### config.mk
export PLATFORM = asap7
export DESIGN_NAME = reg_file_param
export DESIGN_NICKNAME = d
export VERILOG_FILES = /design/src/rtl/reg_file_param.sv
export SDC_FILE = /design/constraint.sdc
export NUM_CORES = 1
export LEC_CHECK = 0
export BUFFER_PORTS_ARGS = -buffer_cell BUFx2_ASAP7_75t_R
export CAP_MARGIN = 20
export CORE_ASPECT_RATIO = 0.5
export CORE_MARGIN = 1.2
export CORE_UTILIZATION = 40
export CORNER = WC
export DETAILED_ROUTE_END_ITERATION = 10
export GPL_TIMING_DRIVEN = 0
export PLACE_DENSITY = 0.67
export SETUP_SLACK_MARGIN = 20.0
export SYNTH_ARGS = -nofsm -noshare
export SYNTH_HDL_FRONTEND = slang
export SYNTH_SLANG_ARGS = --single-unit
### constraint.sdc
# times in ps, capacitances in fF
create_clock -name clk -period 480 [get_ports clk]
set_clock_uncertainty 5 [all_clocks]
set_input_delay 48 -clock clk [delete_from_list [all_inputs] [get_ports clk]]
set_output_delay 48 -clock clk [all_outputs]
set_load 1 [all_outputs]
### src/rtl/reg_file_param.sv
// Parameterised register file: combinational multi-port reads, byte-enabled write
// with optional same-cycle forwarding, optional hardwired zero register, pending scoreboard.
module reg_file_param #(
    parameter int unsigned DATA_W   = 32,
    parameter int unsigned ADDR_W   = 4,
    parameter int unsigned NUM_RD   = 2,
    parameter int unsigned ZERO_REG = 0,
    parameter int unsigned BYPASS   = 1
) (
    input  logic                       clk,
    input  logic                       reset,
    input  logic                       wr_en,
    input  logic [ADDR_W-1:0]          write_addr,
    input  logic [DATA_W-1:0]          write_data,
    input  logic [DATA_W/8-1:0]        write_be,
    input  logic [NUM_RD*ADDR_W-1:0]   read_addr,
    output logic [NUM_RD*DATA_W-1:0]   read_data,
    input  logic                       rsv_en,
    input  logic [ADDR_W-1:0]          rsv_addr,
    output logic [NUM_RD-1:0]          read_pending
);

    localparam int unsigned DEPTH     = 2 ** ADDR_W;
    localparam int unsigned NUM_BYTES = DATA_W / 8;

    logic [DATA_W-1:0] regs_q [DEPTH];
    logic [DEPTH-1:0]  pend_q;
    logic [DEPTH-1:0]  pend_d;
    logic [DATA_W-1:0] wr_data_d;
    logic              wr_store;
    logic              rsv_take;

    // Value that the write would leave in the target register after byte merging.
    for (genvar b = 0; b < NUM_BYTES; b++) begin : g_merge
        assign wr_data_d[b*8 +: 8] = write_be[b] ? write_data[b*8 +: 8]
                                                 : regs_q[write_addr][b*8 +: 8];
    end

    assign wr_store = wr_en && !((ZERO_REG == 1) && (write_addr == ADDR_W'(0)));
    assign rsv_take = rsv_en && !((ZERO_REG == 1) && (rsv_addr == ADDR_W'(0)));

    // Reserve is applied after the clear so a same-address reserve wins.
    always_comb begin
        pend_d = pend_q;
        if (wr_en) begin
            pend_d[write_addr] = 1'b0;
        end
        if (rsv_take) begin
            pend_d[rsv_addr] = 1'b1;
        end
    end

    always_ff @(posedge clk) begin
        if (reset) begin
            for (int unsigned i = 0; i < DEPTH; i++) begin
                regs_q[i] <= '0;
            end
            pend_q <= '0;
        end else begin
            if (wr_store) begin
                regs_q[write_addr] <= wr_data_d;
            end
            pend_q <= pend_d;
        end
    end

    // Read ports; the pending flag is deliberately not forwarded.
    for (genvar k = 0; k < NUM_RD; k++) begin : g_rd
        logic [ADDR_W-1:0] ra;
        logic              zero_hit;
        logic              fwd_hit;

        assign ra       = read_addr[k*ADDR_W +: ADDR_W];
        assign zero_hit = (ZERO_REG == 1) && (ra == ADDR_W'(0));
        assign fwd_hit  = (BYPASS == 1) && wr_en && (ra == write_addr);

        assign read_data[k*DATA_W +: DATA_W] = zero_hit ? DATA_W'(0)
                                             : fwd_hit  ? wr_data_d
                                             : regs_q[ra];
        assign read_pending[k] = zero_hit ? 1'b0 : pend_q[ra];
    end

endmodule
### asap7_excerpts/config.mk
# From asap7/config.mk (excerpt)
# The design's config.mk overrides what is set with ?=.
export DONT_USE_CELLS          = *x1p*_ASAP7* *xp*_ASAP7*
export DONT_USE_CELLS          += SDF* ICG*
export IO_PLACER_H             ?= M4
export IO_PLACER_V             ?= M5
export MIN_ROUTING_LAYER       ?= M2
export MIN_CLK_ROUTING_LAYER   ?= M4
export MAX_ROUTING_LAYER       ?= M7
### asap7_excerpts/tech.lef
# From asap7/lef/asap7_tech_1x_201209.lef (excerpt)
LAYER M2
  TYPE ROUTING ;
  DIRECTION HORIZONTAL ;
  WIDTH 0.018 ;
  PITCH 0.045 0.036 ;
END M2
LAYER M3
  TYPE ROUTING ;
  DIRECTION VERTICAL ;
  PITCH 0.036 ;
  WIDTH 0.018 ;
END M3
LAYER M4
  TYPE ROUTING ;
  DIRECTION HORIZONTAL ;
  PITCH 0.048 ;
  WIDTH 0.024 ;
END M4
LAYER M5
  TYPE ROUTING ;
  DIRECTION VERTICAL ;
  PITCH 0.048 ;
  WIDTH 0.024 ;
END M5
LAYER M6
  TYPE ROUTING ;
  DIRECTION HORIZONTAL ;
  PITCH 0.064 ;
  WIDTH 0.032 ;
END M6
LAYER M7
  TYPE ROUTING ;
  DIRECTION VERTICAL ;
  PITCH 0.064 ;
  WIDTH 0.032 ;
  TYPE ROUTING ;
  DIRECTION VERTICAL ;
END M7
# From asap7/lef/asap7sc7p5t_28_R_1x_220121a.lef (excerpt)
SITE asap7sc7p5t
  CLASS CORE ;
  SIZE 0.054 BY 0.270 ;
END asap7sc7p5t
### asap7_excerpts/setRC.tcl
# From asap7/setRC.tcl (excerpt)
# Resistance in kohm and capacitance in fF, per um of wire. Final timing uses extracted values instead.
set_layer_rc -layer M2 -resistance 4.62311E-02 -capacitance 1.84542E-01
set_layer_rc -layer M3 -resistance 3.63251E-02 -capacitance 1.53955E-01
set_layer_rc -layer M4 -resistance 2.03083E-02 -capacitance 1.89434E-01
set_layer_rc -layer M5 -resistance 1.93005E-02 -capacitance 1.71593E-01
set_layer_rc -layer M6 -resistance 1.18619E-02 -capacitance 1.76146E-01
set_layer_rc -layer M7 -resistance 1.25311E-02 -capacitance 1.47030E-01
set_wire_rc -signal -resistance 3.23151E-02 -capacitance 1.73323E-01
set_wire_rc -clock -resistance 5.13971E-02 -capacitance 1.44549E-01
### asap7_excerpts/cells.lib
/* Excerpt of the cell library that the flow read, with its values unchanged. Cells: for some kinds
   of gate, the type with the most instances after synthesis (run 1). Some cells of the worst setup
   path after synthesis (run 1) are included. Some of that path's arcs have their delay table, in
   full. Units and nominal conditions, the same in each file, are given once. Everything else is
   left out. */
/* asap7/lib/NLDM/asap7sc7p5t_AO_RVT_SS_nldm_211120.lib.gz */
library (asap7sc7p5t_AO_RVT_SS_nldm_211120) {
  delay_model : table_lookup;
  capacitive_load_unit (1,ff);
  leakage_power_unit : "1pW";
  time_unit : "1ps";
  voltage_unit : "1V";
  nom_temperature : 100;
  nom_voltage : 0.63;
  operating_conditions (PVT_0P63V_100C) {
    process : 1;
    temperature : 100;
    voltage : 0.63;
  }
  lu_table_template (delay_template_7x7_x1) {
    variable_1 : input_net_transition;
    variable_2 : total_output_net_capacitance;
  }
  cell (AO21x1_ASAP7_75t_R) {
    area : 0.08748;
    leakage_power () {
      value : 1595.57;
    }
    pin (Y) {
      direction : output;
      function : "(A1 * A2) + (B)";
      max_capacitance : 46.08;
    }
    pin (A1) {
      direction : input;
      capacitance : 0.514506;
      rise_capacitance : 0.514506;
      fall_capacitance : 0.50706;
    }
    pin (A2) {
      direction : input;
      capacitance : 0.528252;
      rise_capacitance : 0.528014;
      fall_capacitance : 0.528252;
    }
    pin (B) {
      direction : input;
      capacitance : 0.529141;
      rise_capacitance : 0.525341;
      fall_capacitance : 0.529141;
    }
  }
  cell (AOI21x1_ASAP7_75t_R) {
    area : 0.11664;
    pin (Y) {
      direction : output;
      function : "(!A1 * !B) + (!A2 * !B)";
      max_capacitance : 23.04;
      timing () {
        related_pin : "A1";
        timing_sense : negative_unate;
        timing_type : combinational;
        cell_fall (delay_template_7x7_x1) {
          index_1 ("5, 10, 20, 40, 80, 160, 320");
          index_2 ("0.36, 0.72, 1.44, 2.88, 5.76, 11.52, 23.04");
          values ( \
            "9.40709, 11.0413, 14.2591, 20.6166, 33.2281, 58.3377, 108.507", \
            "11.0285, 12.6618, 15.9026, 22.3608, 34.879, 59.9621, 110.098", \
            "14.0961, 15.9777, 19.2885, 25.5205, 38.274, 63.3401, 113.51", \
            "18.4353, 21.0085, 25.3524, 32.6028, 45.2972, 70.2686, 120.333", \
            "24.279, 27.6946, 33.7085, 43.4918, 59.0219, 84.4382, 133.883", \
            "32.2665, 36.8277, 44.8589, 58.2014, 79.2388, 111.276, 161.906", \
            "43.0923, 49.2941, 59.9585, 77.8291, 106.349, 150.086, 216.06" \
          );
        }
      }
    }
    pin (A1) {
      direction : input;
      capacitance : 1.02945;
      rise_capacitance : 1.02081;
      fall_capacitance : 1.02945;
    }
    pin (A2) {
      direction : input;
      capacitance : 0.885352;
      rise_capacitance : 0.885352;
      fall_capacitance : 0.883103;
    }
    pin (B) {
      direction : input;
      capacitance : 1.06635;
      rise_capacitance : 1.06635;
      fall_capacitance : 1.06424;
    }
  }
}
/* asap7/lib/NLDM/asap7sc7p5t_INVBUF_RVT_SS_nldm_220122.lib.gz */
library (asap7sc7p5t_INVBUF_RVT_SS_nldm_211120) {
  cell (BUFx2_ASAP7_75t_R) {
    area : 0.0729;
    leakage_power () {
      value : 1885.9;
    }
    pin (Y) {
      direction : output;
      function : "A";
      max_capacitance : 92.16;
    }
    pin (A) {
      direction : input;
      capacitance : 0.5065;
      rise_capacitance : 0.5065;
      fall_capacitance : 0.506375;
    }
  }
}
/* asap7/lib/NLDM/asap7sc7p5t_OA_RVT_SS_nldm_211120.lib.gz */
library (asap7sc7p5t_OA_RVT_SS_nldm_211120) {
  lu_table_template (delay_template_7x7_x1) {
    variable_1 : input_net_transition;
    variable_2 : total_output_net_capacitance;
  }
  cell (OA211x2_ASAP7_75t_R) {
    area : 0.11664;
    pin (Y) {
      direction : output;
      function : "(A1 * B * C) + (A2 * B * C)";
      max_capacitance : 92.16;
      timing () {
        related_pin : "A2";
        timing_sense : positive_unate;
        timing_type : combinational;
        cell_fall (delay_template_7x7_x1) {
          index_1 ("5, 10, 20, 40, 80, 160, 320");
          index_2 ("1.44, 2.88, 5.76, 11.52, 23.04, 46.08, 92.16");
          values ( \
            "48.666, 54.7872, 64.5092, 80.645, 109.886, 166.202, 278.06", \
            "50.0065, 56.1222, 65.7965, 82.0525, 111.264, 167.607, 279.45", \
            "52.4528, 58.554, 68.2722, 84.5117, 113.744, 170.089, 281.951", \
            "58.2497, 64.3504, 74.0541, 90.2688, 119.549, 175.933, 287.756", \
            "70.5449, 76.6304, 86.3603, 102.518, 131.786, 188.052, 299.871", \
            "88.66, 95.2225, 105.325, 122.179, 151.641, 207.836, 319.654", \
            "113.472, 120.685, 131.54, 148.657, 179.026, 235.326, 346.927" \
          );
        }
      }
    }
    pin (A1) {
      direction : input;
      capacitance : 0.452518;
      rise_capacitance : 0.450054;
      fall_capacitance : 0.452518;
    }
    pin (A2) {
      direction : input;
      capacitance : 0.481403;
      rise_capacitance : 0.481403;
      fall_capacitance : 0.480953;
    }
    pin (B) {
      direction : input;
      capacitance : 0.364942;
      rise_capacitance : 0.364942;
      fall_capacitance : 0.359935;
    }
    pin (C) {
      direction : input;
      capacitance : 0.375156;
      rise_capacitance : 0.375156;
      fall_capacitance : 0.368269;
    }
  }
  cell (OAI22x1_ASAP7_75t_R) {
    area : 0.1458;
    leakage_power () {
      value : 2409.13;
    }
    pin (Y) {
      direction : output;
      function : "(!A1 * !A2) + (!B1 * !B2)";
      max_capacitance : 46.08;
    }
    pin (A1) {
      direction : input;
      capacitance : 0.986373;
      rise_capacitance : 0.978498;
      fall_capacitance : 0.986373;
    }
    pin (A2) {
      direction : input;
      capacitance : 1.12479;
      rise_capacitance : 1.12479;
      fall_capacitance : 1.12278;
    }
    pin (B1) {
      direction : input;
      capacitance : 0.900174;
      rise_capacitance : 0.900174;
      fall_capacitance : 0.897666;
    }
    pin (B2) {
      direction : input;
      capacitance : 1.03847;
      rise_capacitance : 1.03847;
      fall_capacitance : 1.02743;
    }
  }
}
/* asap7/lib/NLDM/asap7sc7p5t_SEQ_RVT_SS_nldm_220123.lib */
library (asap7sc7p5t_SEQ_RVT_SS_nldm_220123) {
  cell (DFFHQNx1_ASAP7_75t_R) {
    area : 0.2916;
    leakage_power () {
      value : 3148.24;
    }
    pin (QN) {
      direction : output;
      function : "IQN";
      max_capacitance : 46.08;
    }
    pin (CLK) {
      direction : input;
      capacitance : 0.446638;
      rise_capacitance : 0.446567;
      fall_capacitance : 0.446638;
    }
    pin (D) {
      direction : input;
      capacitance : 0.524726;
      rise_capacitance : 0.524726;
      fall_capacitance : 0.518657;
    }
    ff (IQN,IQNN) {
      clocked_on : "CLK";
      next_state : "!D";
    }
  }
}
/* asap7/lib/NLDM/asap7sc7p5t_SIMPLE_RVT_SS_nldm_211120.lib.gz */
library (asap7sc7p5t_SIMPLE_RVT_SS_nldm_211120) {
  cell (AND2x2_ASAP7_75t_R) {
    area : 0.08748;
    leakage_power () {
      value : 2258.46;
    }
    pin (Y) {
      direction : output;
      function : "(A * B)";
      max_capacitance : 92.16;
    }
    pin (A) {
      direction : input;
      capacitance : 0.447496;
      rise_capacitance : 0.447496;
      fall_capacitance : 0.437154;
    }
    pin (B) {
      direction : input;
      capacitance : 0.490388;
      rise_capacitance : 0.489888;
      fall_capacitance : 0.490388;
    }
  }
}
# Yosys cells after proc, flatten, opt, wreduce, memory -nomap -nowiden
# Memories as Yosys holds them, arrays and structs flattened.
# Index checks and enable logic that the tools add are counted.
[op_classes]
magnitude_cmp = 6
eq_ne = 2
mux = 24
bitwise_logic = 3
reduce_logical = 5
[ops]
columns = ["cell", "count"]
rows = [
  ["$mux 32", 3],
  ["$mux 16", 2],
  ["$mux 8", 4],
  ["$reduce_or 32->1", 1],
  ["$lt 4x5->1 const B", 4],
  ["$and 16x16->16", 1],
  ["$not 16->16", 1],
  ["$or 16x16->16", 1],
  ["$mux 1", 10],
  ["$bmux 1 s4", 2],
  ["$demux 1 s4", 2],
  ["$eq 4x4->1", 2],
  ["$ge 4x1->1 const B", 2],
  ["$logic_and 1x1->1", 4],
  ["$mux 4", 1],
]
[word_totals]
ff_bits = 16
ramBits = 512
input_bits = 56
memories = 1
[memory_table]
columns = ["memory", "words", "width", "read_ports", "rd_ports_with_merged_regs", "wr", "line", "text"]
rows = [
  ["regs_q", 16, 32, 3, 0, 16, "26", "logic [DATA_W-1:0] regs_q [DEPTH];"],
]

# Longest topological paths before layout
# Gate-level depths: netlist (run 1).
[depth]
depth_word = 9
depth_mapped = 11
mapped_depth_nobuf = 6

# Worst setup path before layout (run 1)
# Ideal clock, no wire load.
[synth_timing]
path_kind = "input to output"
from = "in write_addr[1]"
to = "out read_data[24]"
arrival_ps = 409.6
setup_slack_ps = 17.4
cell_stages = 10
path_cell_list = "BUFx12f BUFx3 BUFx2 OA211x2 OA21x2 OR4x1 OAI21x1 BUFx6f BUFx12f AOI21x1"
[synth_via]
elab_chain_len = 3
word_cells_on_any_way = 5
[synth_lines]
columns = ["item", "line", "text"]
rows = [
  ["start: declaration", "13", "input logic [ADDR_W-1:0] write_addr,"],
  ["$mem_v2 16x32 / $eq 4x4->1 (equally long branches)", "-", ""],
  ["$mux 8 / $logic_and 1x1->1 (equally long branches)", "35, 75", ""],
  ["$mux 32 (*)", "78", ": fwd_hit ? wr_data_d"],
  ["end: declaration", "17", "output logic [NUM_RD*DATA_W-1:0] read_data,"],
]
# Every way passes the cells marked *; elsewhere a longest branch is shown, timed or not.

# Final worst setup path (run 1)
[layout_timing]
from = "in read_addr[5]"
to = "out read_data[46]"
[layout_via]
elab_chain_len = 3
word_cells_on_any_way = 4
[layout_lines]
columns = ["item", "line", "text"]
rows = [
  ["start: declaration", "16", "input logic [NUM_RD*ADDR_W-1:0] read_addr,"],
  ["branches (longest 2 deep; another with $mem_v2 16x32)", "-", ""],
  ["$mux 32 (*)", "78", ""],
]
# Mark *: on every way between the ends.

# Cells and area after synthesis (run 1), for the excerpt's cell types
[synth_cell_usage]
columns = ["lib_cell", "count", "total_area_um2"]
rows = [
  ["AO21x1", 534, 46.714],
  ["OAI22x1", 529, 77.128],
  ["DFFHQNx1", 528, 153.965],
  ["AND2x2", 486, 42.515],
  ["BUFx2", 337, 24.567],
  ["OA211x2", 286, 33.359],
  ["AOI21x1", 64, 7.465],
  ["other types (20)", 1325, 135.638],
  ["total", 4089, 521.352],
]

# Worst setup path after synthesis (run 1), arc by arc
# Ideal clock, no wire load.
[synth_path_start]
path_kind = "input to output"
input_arrival_ps = 48.0
[synth_arcs]
columns = ["lib_cell", "arc", "edges", "input_slew_ps", "load_cap_fF", "arc_delay_ps"]
rows = [
  ["BUFx12f", "A to Y", "fall to fall", 0.0, 9.64, 24.3],
  ["BUFx3", "A to Y", "fall to fall", 16.2, 5.06, 36.4],
  ["BUFx2", "A to Y", "fall to fall", 24.2, 4.81, 44.4],
  ["OA211x2", "A2 to Y", "fall to fall", 31.0, 0.54, 51.9],
  ["OA21x2", "A2 to Y", "fall to fall", 19.9, 0.51, 36.8],
  ["OR4x1", "C to Y", "fall to fall", 13.2, 1.17, 61.4],
  ["OAI21x1", "B to Y", "fall to rise", 27.2, 1.12, 16.5],
  ["BUFx6f", "A to Y", "rise to rise", 35.9, 10.30, 40.4],
  ["BUFx12f", "A to Y", "rise to rise", 30.8, 9.73, 32.7],
  ["AOI21x1", "A1 to Y", "rise to fall", 19.3, 1.00, 17.0],
]
[synth_capture]
arrival_ps = 409.6
required_time_ps = 427.0
setup_slack_ps = 17.4

==> metrics.txt, run 1 <==
Post-synth ARST share 0%; cell internal pwr 0.00201 W; final worst slack -156 ps; Clk pwr share 36.6%; clock period minus worst slack 636 ps; clock slew at reported path FFs 25 ps; Worst Tran Pin Value 192 ps; post-DR wirelength/cell 5.18 microns; Post-synth top cells 534 x AO21x1, 529 x OAI22x1, 528 x DFFHQNx1; Gate Count Post-Synth 4,089; Max Cap Violations 0; Final Hold Slack 1.50 ps; Final ANT Viol Nets 0; Clock Latency Late Sink 129 ps; Comb power frac 26.6%; failing checks setup timing; Fmax 1570 MHz; Slew headroom 39.9%; Chip Width 53.5 microns; startpoint types input pin; Simple-Gate Fraction of Synth Area 16.3%; vias in the first global route 43,800; Max FO, Critical Path 10; ys flop type DFFHQNx1; largest area contributor in the netlist DFFHQNx1; status complete, but fails checks; dpl hpwl 17,700 microns; Final GP Congestion 0.733; Critical Path End Type output pin; #FFs+latches synth 528; Synth top area share 29.5%; most numerous cell in the Yosys netlist AO21x1; root buffer cell BUFx16f; Synth cell types 27; die height 27.9 microns; largest net degree at the start of global routing 27; IO Port Bufs 111; Initial Utilization 40.7%; Net Sw Power 0.000868 W; xor-xnor portion of the synthesized cell area 0.246%; register area share after synthesis 29.5%; Antenna diodes 0; Num CTS Buffers 30; CTS tree done; RSZ-0062 raised after global routing yes; total gr overflow 0; htree depth 1; VDD IR max 0.00279 V; Setup TNS Final -7634 ps; Crit Path Class in2out; sequential fraction of design power 36.8%; compound-gate portion of the synthesized area 42.3%; synthesized area 521 sq um; period utilisation layout 132%; final hold vios 0; Die ar. 0.00149 sq mm; row cnt 93; Slew Viols, Final 0; area delta synth->final 15.8%; nets 4,869; clock sinks 528; vias per cell 10.5; Adder-Cell Fraction of Synth Area 0%; detailed router's first-iteration violation count 1,692; CP Data Required Time 427 ps; drt drc 0; fillcell total 6,275; layout cell share with drive strength beyond 1 46.0%; Synth area leaders DFFHQNx1 30%, OAI22x1 15%, AO21x1 9.0%; pwr dens 4770 mW/mm^2; Syn Area/Cell 0.128 sq um; First-pass DRT Iterations 5; first-pass GRT wire length 33,900 microns; Hold Path Class in2reg; largest family of logic cells by synthesized area compound AO/OA/AOI/OAI gates; via count 53,800; synth warn 1; Global Route Usage Sum 20.3%; # IOs 122; Sw Ratio 30.1%; pre-CTS WS -183 ps; worst path arrival time 583 ps; CORE AREA 0.00128 sq mm; clock tree buffer depth 3; routed wire length 26,500 microns; leakage power 7970 nW; syn_nets 4,145; Final setup violation count 66
power groups by stage:
stage	registers, W	logic, W	clock network [W]
3_5_place_dp	0.00110	0.000678	0
2_1_floorplan	0.00110	0.000497	0
4_1_cts	0.00106	0.000727	0.00104
3_3_place_gp	0.00110	0.000674	0
6_report	0.00106	0.000766	0.00106
5_1_grt	0.00106	0.000759	0.00107
critical path, cell delays in order:
cell	delay (ps)
BUFx2	45
AND2x2	76
BUFx2	90
BUFx3	75
AO22x1	52
OR3x1	49
OA211x2	58
AOI21x1	31
BUFx2	41
per-layer routing:
| metal | vias to the layer above | global-route usage, % | routed length, microns |
|---|---|---|---|
| M1 | 16300 | - | - |
| M2 | 27800 | 39.3 | 7060 |
| M3 | 7832 | 35.4 | 10600 |
| M4 | 1652 | 16.8 | 6480 |
| M5 | 241 | 8.06 | 1810 |
| M6 | 15 | 2.49 | 486 |
| M7 | - | 0.212 | 33 |
cell type report:
class	instances	area, sq um	share of cell area, %
inverter	238	10.6	1.75
multi-input combinational	2836	308	50.9
buffer	484	50.9	8.43
tap	281	8.19	1.36
clock inverter	15	2.62	0.435
timing repair buffer	695	53.6	8.87
sequential	528	154	25.5
clock buffer	41	16.6	2.74
stage by stage:
step	utilization (%)	std cells	power [W]	area, sq um
final	47.2	5118	0.00288	604
after global routing	47.2	5118	0.00289	604
after CTS	46.8	5065	0.00283	600
after detailed placement	42.0	4481	0.00178	538
after global placement	42.0	4481	0.00178	538
after floorplan	-	4089	0.00160	522
placed cells by master, fill, tap and decap left out, drive strengths merged:
master   synthesis  layout
AOI21           64      64
OA211          286     286
OAI22          529     529
OR2             90      90
INV            238     248
AO32            22      22
DFFHQN         528     528
AO21           534     534
AND3             7       7
XOR2             8       8
OAI21           82      82
AO221           96      96
NOR3             2       2
OR3             96      96
NOR2            22      22
CKINVDC          0       5
AO22           153     153
NAND2          228     228
OR4             35      35
OA21            96      96
AND2           486     486
BUF            487    1220
flip-flops by register name, summed over array words and instances, names as in the netlist:
name and flops:
pend_q 16, regs_q 512
cell families (layout without fill, tap and decap cells):
family	Yosys count	after routing
buffers and inverters	725	1473
xor gates and xnor gates	8	8
and+or+nand+nor	966	966
AOI/OAI and AO/OA	1862	1862
DFF	528	528
repair_timing:
| item | 4_1_cts | 5_1_grt |
|---|---|---|
| resized for setup | 220 | 54 |
| pin swaps | 59 | 27 |
| hold endpoints to repair | 30 | 0 |
| setup buffers | 514 | 56 |
| hold buffers | 14 | 0 |
| endpoints found under the setup margin | 88 | 156 |
final timing paths:
path         cells past startpoint  slack (ps)                        from                     endpoint
min                              5           2              write_data[11]  regs_q[8][11]$_SDFFCE_PN0P_
max                              9        -156                read_addr[5]                read_data[46]
max reg2reg                      9          22  regs_q[6][4]$_SDFFCE_PN0P_   regs_q[5][4]$_SDFFCE_PN0P_
min reg2reg                      1          74        pend_q[4]$_SDFF_PP0_         pend_q[4]$_SDFF_PP0_
Note: power is estimated with default switching activity, not from simulation.
==> run 2, diff against run 1 <==
--- a/config.mk
+++ b/config.mk
@@ -13,6 +13,7 @@
 export CORNER = WC
 export DETAILED_ROUTE_END_ITERATION = 10
 export GPL_TIMING_DRIVEN = 0
+export HOLD_SLACK_MARGIN = 8.0
 export PLACE_DENSITY = 0.67
 export SETUP_SLACK_MARGIN = 20.0
 export SYNTH_ARGS = -nofsm -noshare
==> run 2 against run 1 <==
  * The flow still finishes with violations (setup timing)
  * Routed wire length grew 0.11%
  * Via count grew 0.12%
  * Critical path depth is the same
  * Largest cell class unchanged
==> metrics.txt, run 2 (synthesis results as in run 1) <==
status complete, but fails checks (unchanged); failing checks setup timing (unchanged); Final ANT Viol Nets 0 (unchanged); Hold Path Class in2reg (unchanged); Slew headroom 38.7% (was 39.9%); root buffer cell BUFx16f (unchanged); Slowest-stage cell, CP BUFx2 (unchanged); most frequent cells in the layout 787 x BUFx2, 534 x AO21x1, 529 x OAI22x1 (was 779 x BUFx2, 534 x AO21x1, 529 x OAI22x1); Die ar. 0.00149 sq mm (unchanged); max reg flops 512 (unchanged); GR peak layer M2 (unchanged); Sequential cell area 154 sq um (unchanged); fillcell total 6,289 (was 6,275); Fmax 1570 MHz (about the same); total gr overflow 0 (unchanged); worst path arrival time 582 ps (was 583 ps); CP Data Required Time 427 ps (about the same); clock sinks 528 (unchanged); M4 Use GR 16.8% (about the same); WL M2 7070 microns (was 7060 microns); sequential fraction of design power 36.8% (about the same); dpl cells 4,481 (unchanged); dpl hpwl 17,700 microns (unchanged); final hold vios 0 (unchanged); crit-path leading delay family buffers and inverters (unchanged); Crit Path Class in2out (unchanged); most common cell after layout, fill and taps aside BUFx2 (unchanged); clock slew at reported path FFs 26 ps (was 25 ps); R2R cell count 9 (unchanged); nets 4,877 (was 4,869); Global Route Usage Sum 20.3% (about the same); Final Util 47.2% (about the same); post-DR wirelength/cell 5.18 microns (about the same); Multi-input gate area 308 sq um (unchanged); Slowest Stage Delay on Critical Path 89 ps (was 90 ps); Largest regs regs_q: 512 flops, pend_q: 16 flops (unchanged); Setup TNS Final -7583 ps (was -7634 ps); period utilisation layout 132% (about the same); final non-filler cell total 5,126 (was 5,118); Max Cap Violations 0 (unchanged); vias in the first global route 43,800 (about the same); startpoint types input pin (unchanged); IO Port Bufs 111 (unchanged); Chip Width 53.5 microns (unchanged); Antenna diodes 0 (unchanged); Biggest register regs_q (unchanged); Slew Viols, Final 0 (unchanged); area delta synth->final 16.0% (was 15.8%); clock period minus worst slack 635 ps (was 636 ps); M2 usage 39.4% (was 39.3%); row cnt 93 (unchanged); routed wire length 26,600 microns (was 26,500 microns); total power 0.00289 W (was 0.00288 W); Final Hold Slack 21.5 ps (was 1.50 ps); first-pass GRT wire length 34,000 microns (was 33,900 microns); clock tree buffer depth 3 (unchanged); Critical Path End Type output pin (unchanged); CORE AREA 0.00128 sq mm (unchanged); Sw Ratio 30.1% (about the same); Most common cell on crit path BUFx2 (unchanged); Net Sw Power 0.000870 W (was 0.000868 W); final worst slack -155 ps (was -156 ps); Worst Tran Pin Value 196 ps (was 192 ps); Clk pwr share 36.7% (was 36.6%); Clock Latency Late Sink 130 ps (was 129 ps); hold path cells 5 (unchanged); Final GP Congestion 0.733 (unchanged); leakage power 7980 nW (was 7970 nW); RSZ-0062 raised after global routing yes (unchanged); VDD IR max 0.00280 V (was 0.00279 V); Max FO, Critical Path 10 (unchanged); cell internal pwr 0.00201 W (about the same); CTS tree done (unchanged); Final setup violation count 66 (unchanged); WL M4 6490 microns (was 6480 microns); largest net degree at the start of global routing 27 (unchanged); First-pass DRT Iterations 5 (unchanged); CP Depth 9 (unchanged); GR Util M3 35.4% (about the same); drt drc 0 (unchanged); layout cell share with drive strength beyond 1 46.1% (was 46.0%); # IOs 122 (unchanged); via count 53,900 (was 53,800); Num CTS Buffers 30 (unchanged); crit path cell chain BUFx2, AND2x2, BUFx2, BUFx3, AO22x1, OR3x1, OA211x2, AOI21x1, BUFx2 (unchanged); Initial Utilization 40.7% (unchanged); vias per cell 10.5 (about the same); detailed router's first-iteration violation count 1,672 (was 1,692); M3 Wirelength 10,700 microns (was 10,600 microns); pwr dens 4770 mW/mm^2 (about the same); Critical path buffers and inverters 4 (unchanged); htree depth 1 (unchanged); Comb power frac 26.6% (about the same); setup slack, reg-to-reg 23 ps (was 22 ps); die height 27.9 microns (unchanged)
## run 2: repair_timing
item,CTS,global route
setup endpoints to repair,88,156
gates resized for setup,220,54
pin swaps,59,27
setup buffers,514,56
endpoints found under the hold margin,53,0
gates cloned,0,0
hold buffers,22,0
## run 2: tightest hold or removal path, stage by stage
cell and delay [ps]:
BUFx2 24, BUFx2 28, INVx1 13, OR3x1 43, OAI22x1 22
## run 2: final cells by class
class | count | share of cell area, %
repair buffers | 703 | 8.95
flip-flops and latches | 528 | 25.5
well taps | 281 | 1.36
clock inverters | 15 | 0.434
inverters | 238 | 1.75
plain buffers | 484 | 8.43
multi-input cells | 2836 | 50.9
clock buffers | 41 | 2.74
## run 2: routing by layer
layer | vias up | share of wire, %
M1 | 16300 | -
M3 | 7927 | 40
M6 | 17 | 1.9
M7 | - | 0.12
M5 | 277 | 6.8
M4 | 1612 | 24
M2 | 27800 | 27
## run 2: worst paths after layout
path,startpoint,endpoint
max,read_addr[5],read_data[46]
max reg2reg,regs_q[11][27]$_SDFFCE_PN0P_,regs_q[12][27]$_SDFFCE_PN0P_
min reg2reg,pend_q[4]$_SDFF_PP0_,pend_q[4]$_SDFF_PP0_
min,rsv_addr[3],pend_q[9]$_SDFF_PP0_
## run 2: stage by stage
stage	setup WS [ps]	cell area, sq um
4_1_cts	-136	600
5_1_grt	-148	605
3_3_place_gp	-184	538
2_1_floorplan	18.5	522
3_5_place_dp	-183	538
6_report	-155	605
## run 2: power groups by stage
| stage | combinational (W) | sequential [W] | clock [W] |
|---|---|---|---|
| after floorplan | 0.000497 | 0.00110 | 0 |
| final | 0.000767 | 0.00106 | 0.00106 |
| after CTS | 0.000728 | 0.00106 | 0.00104 |
| after global placement | 0.000674 | 0.00110 | 0 |
| after global routing | 0.000760 | 0.00106 | 0.00107 |
| after detailed placement | 0.000678 | 0.00110 | 0 |
==> run 3, diff against run 2 <==
--- a/config.mk
+++ b/config.mk
@@ -5,7 +5,7 @@
 export SDC_FILE = /design/constraint.sdc
 export NUM_CORES = 1
 export LEC_CHECK = 0
-export BUFFER_PORTS_ARGS = -buffer_cell BUFx2_ASAP7_75t_R
+export BUFFER_PORTS_ARGS = -buffer_cell BUFx3_ASAP7_75t_R
 export CAP_MARGIN = 20
 export CORE_ASPECT_RATIO = 0.5
 export CORE_MARGIN = 1.2
@@ -19,3 +19,4 @@
 export SYNTH_ARGS = -nofsm -noshare
 export SYNTH_HDL_FRONTEND = slang
 export SYNTH_SLANG_ARGS = --single-unit
+export TNS_END_PERCENT = 20
==> run 3 against run 2 <==
  * The run still ends with setup timing unresolved
  * Critical path depth stayed put
  * Power decreased by 2.1%
  * Register-to-register slack is essentially flat
  * Critical path type unchanged
  * Largest cell class unchanged
==> metrics.txt, run 3 (synthesis results as in run 1) <==
VDD IR max 0.00296 V (was 0.00280 V); status complete, but fails checks (unchanged); Critical Path End Type output pin (unchanged); final non-filler cell total 5,071 (was 5,126); nets 4,825 (was 4,877); clock slew at reported path FFs 23 ps (was 26 ps); Sw Ratio 29.7% (was 30.1%); htree depth 1 (unchanged); final hold vios 0 (unchanged); Fmax 1610 MHz (was 1570 MHz); final worst slack -140 ps (was -155 ps); most common cell after layout, fill and taps aside BUFx2 (unchanged); startpoint types input pin (unchanged); Final ANT Viol Nets 0 (unchanged); clock period minus worst slack 620 ps (was 635 ps); pwr dens 4730 mW/mm^2 (was 4770 mW/mm^2); Worst Tran Pin Value 223 ps (was 196 ps); CORE AREA 0.00128 sq mm (unchanged); RSZ-0062 raised after global routing yes (unchanged); Largest regs regs_q: 512 flops, pend_q: 16 flops (unchanged); Slew Viols, Final 0 (unchanged); Final Hold Slack 10.4 ps (was 21.5 ps); Hold Path Class in2reg (unchanged); Final Util 46.7% (was 47.2%); Final setup violation count 66 (unchanged); period utilisation layout 129% (was 132%); dpl hpwl 17,400 microns (was 17,700 microns); clock sinks 528 (unchanged); Crit Path Class in2out (unchanged); critical path launch point write_addr[0] (was read_addr[5]); layout cell share with drive strength beyond 1 45.3% (was 46.1%); # IOs 122 (unchanged); cell internal pwr 0.00198 W (was 0.00201 W); total power 0.00282 W (was 0.00289 W); hold_sp rsv_addr[0] (was rsv_addr[3]); die height 27.9 microns (unchanged); vias per cell 10.5 (about the same); clock tree buffer depth 3 (unchanged); Slew headroom 30.3% (was 38.7%); First-pass DRT Iterations 4 (was 5); root buffer cell BUFx16f (unchanged); worst path arrival time 567 ps (was 582 ps); Clock Latency Late Sink 131 ps (was 130 ps); IO Port Bufs 111 (unchanged); CTS tree done (unchanged); largest net degree at the start of global routing 23 (was 27); Biggest register regs_q (unchanged); via count 53,000 (was 53,900); Chip Width 53.5 microns (unchanged); leakage power 7800 nW (was 7980 nW); reg2reg start regs_q[13][31]$_SDFFCE_PN0P_ (was regs_q[11][27]$_SDFFCE_PN0P_); Comb power frac 27.0% (was 26.6%); total gr overflow 0 (unchanged); first-pass GRT wire length 33,300 microns (was 34,000 microns); routed wire length 26,100 microns (was 26,600 microns); sequential fraction of design power 37.6% (was 36.8%); row cnt 93 (unchanged); Num CTS Buffers 30 (unchanged); Antenna diodes 0 (unchanged); CP Data Required Time 427 ps (about the same); Clk pwr share 35.4% (was 36.7%); post-DR wirelength/cell 5.14 microns (was 5.18 microns); Max Cap Violations 0 (unchanged); Die ar. 0.00149 sq mm (unchanged); area delta synth->final 14.6% (was 16.0%); most frequent cells in the layout 774 x BUFx2, 534 x AO21x1, 529 x OAI22x1 (was 787 x BUFx2, 534 x AO21x1, 529 x OAI22x1); vias in the first global route 43,100 (was 43,800); Global Route Usage Sum 20.0% (was 20.3%); Net Sw Power 0.000840 W (was 0.000870 W); Final GP Congestion 0.731 (was 0.733); dpl cells 4,481 (unchanged); detailed router's first-iteration violation count 1,685 (was 1,672); drt drc 0 (unchanged); Initial Utilization 40.7% (unchanged); failing checks setup timing (unchanged); Max FO, Critical Path 10 (unchanged); max reg flops 512 (unchanged)
## run 3: final timing paths
path	endpoint	slack, ps	cells after the start
max	read_data[11]	-140	9
min	pend_q[12]$_SDFF_PP0_	10	5
max reg2reg	regs_q[8][31]$_SDFFCE_PN0P_	22	9
min reg2reg	pend_q[15]$_SDFF_PP0_	73	1
## run 3: power groups by stage
stage	combinational [W]	sequential (W)	clock [W]
2_1_floorplan	0.000497	0.00110	0
6_report	0.000763	0.00106	0.00100
4_1_cts	0.000720	0.00106	0.000977
3_5_place_dp	0.000687	0.00110	0
5_1_grt	0.000757	0.00106	0.00101
3_3_place_gp	0.000684	0.00110	0
## run 3: final cells by class
type / count / area [sq um]
plain buffers: 487 / 50.6
repair buffers: 648 / 49.8
fillers: 6269 / 683
flip-flops and latches: 528 / 154
inverters: 238 / 10.6
well taps: 281 / 8.19
multi-input cells: 2836 / 307
clock buffers: 47 / 16.3
clock inverters: 6 / 0.467
## run 3: worst max-delay path, stage by stage
cell and delay (ps):
BUFx3 39, BUFx2 80, XOR2x2 62, OR3x1 54, OR3x2 82, BUFx6f 46, OA211x2 66, AOI21x1 33
BUFx3 39
## run 3: metrics by stage
stage          instance area [sq um]  TNS [ps]  setup WS [ps]
2_1_floorplan                    522         0           18.5
3_3_place_gp                     539    -43866           -160
3_5_place_dp                     539    -44150           -156
4_1_cts                          590     -7576           -125
5_1_grt                          597     -7916           -135
6_report                         597     -8036           -140
## run 3: routing by layer
layer	track usage, %	wire [microns]	up-vias
M5	8.45	1930	207
M1	-	-	16200
M6	1.12	291	41
M7	0.665	108	-
M2	38.7	6860	27300
M3	35.4	10600	7672
M4	15.6	6250	1580
## run 3: what timing repair did
action,CTS,global route
cloned,0,1
endpoints found under the hold margin,233,0
resized for setup,58,44
endpoints found under the setup margin,66,69
setup buffers,397,83
hold buffers,56,0
pin swaps,28,23
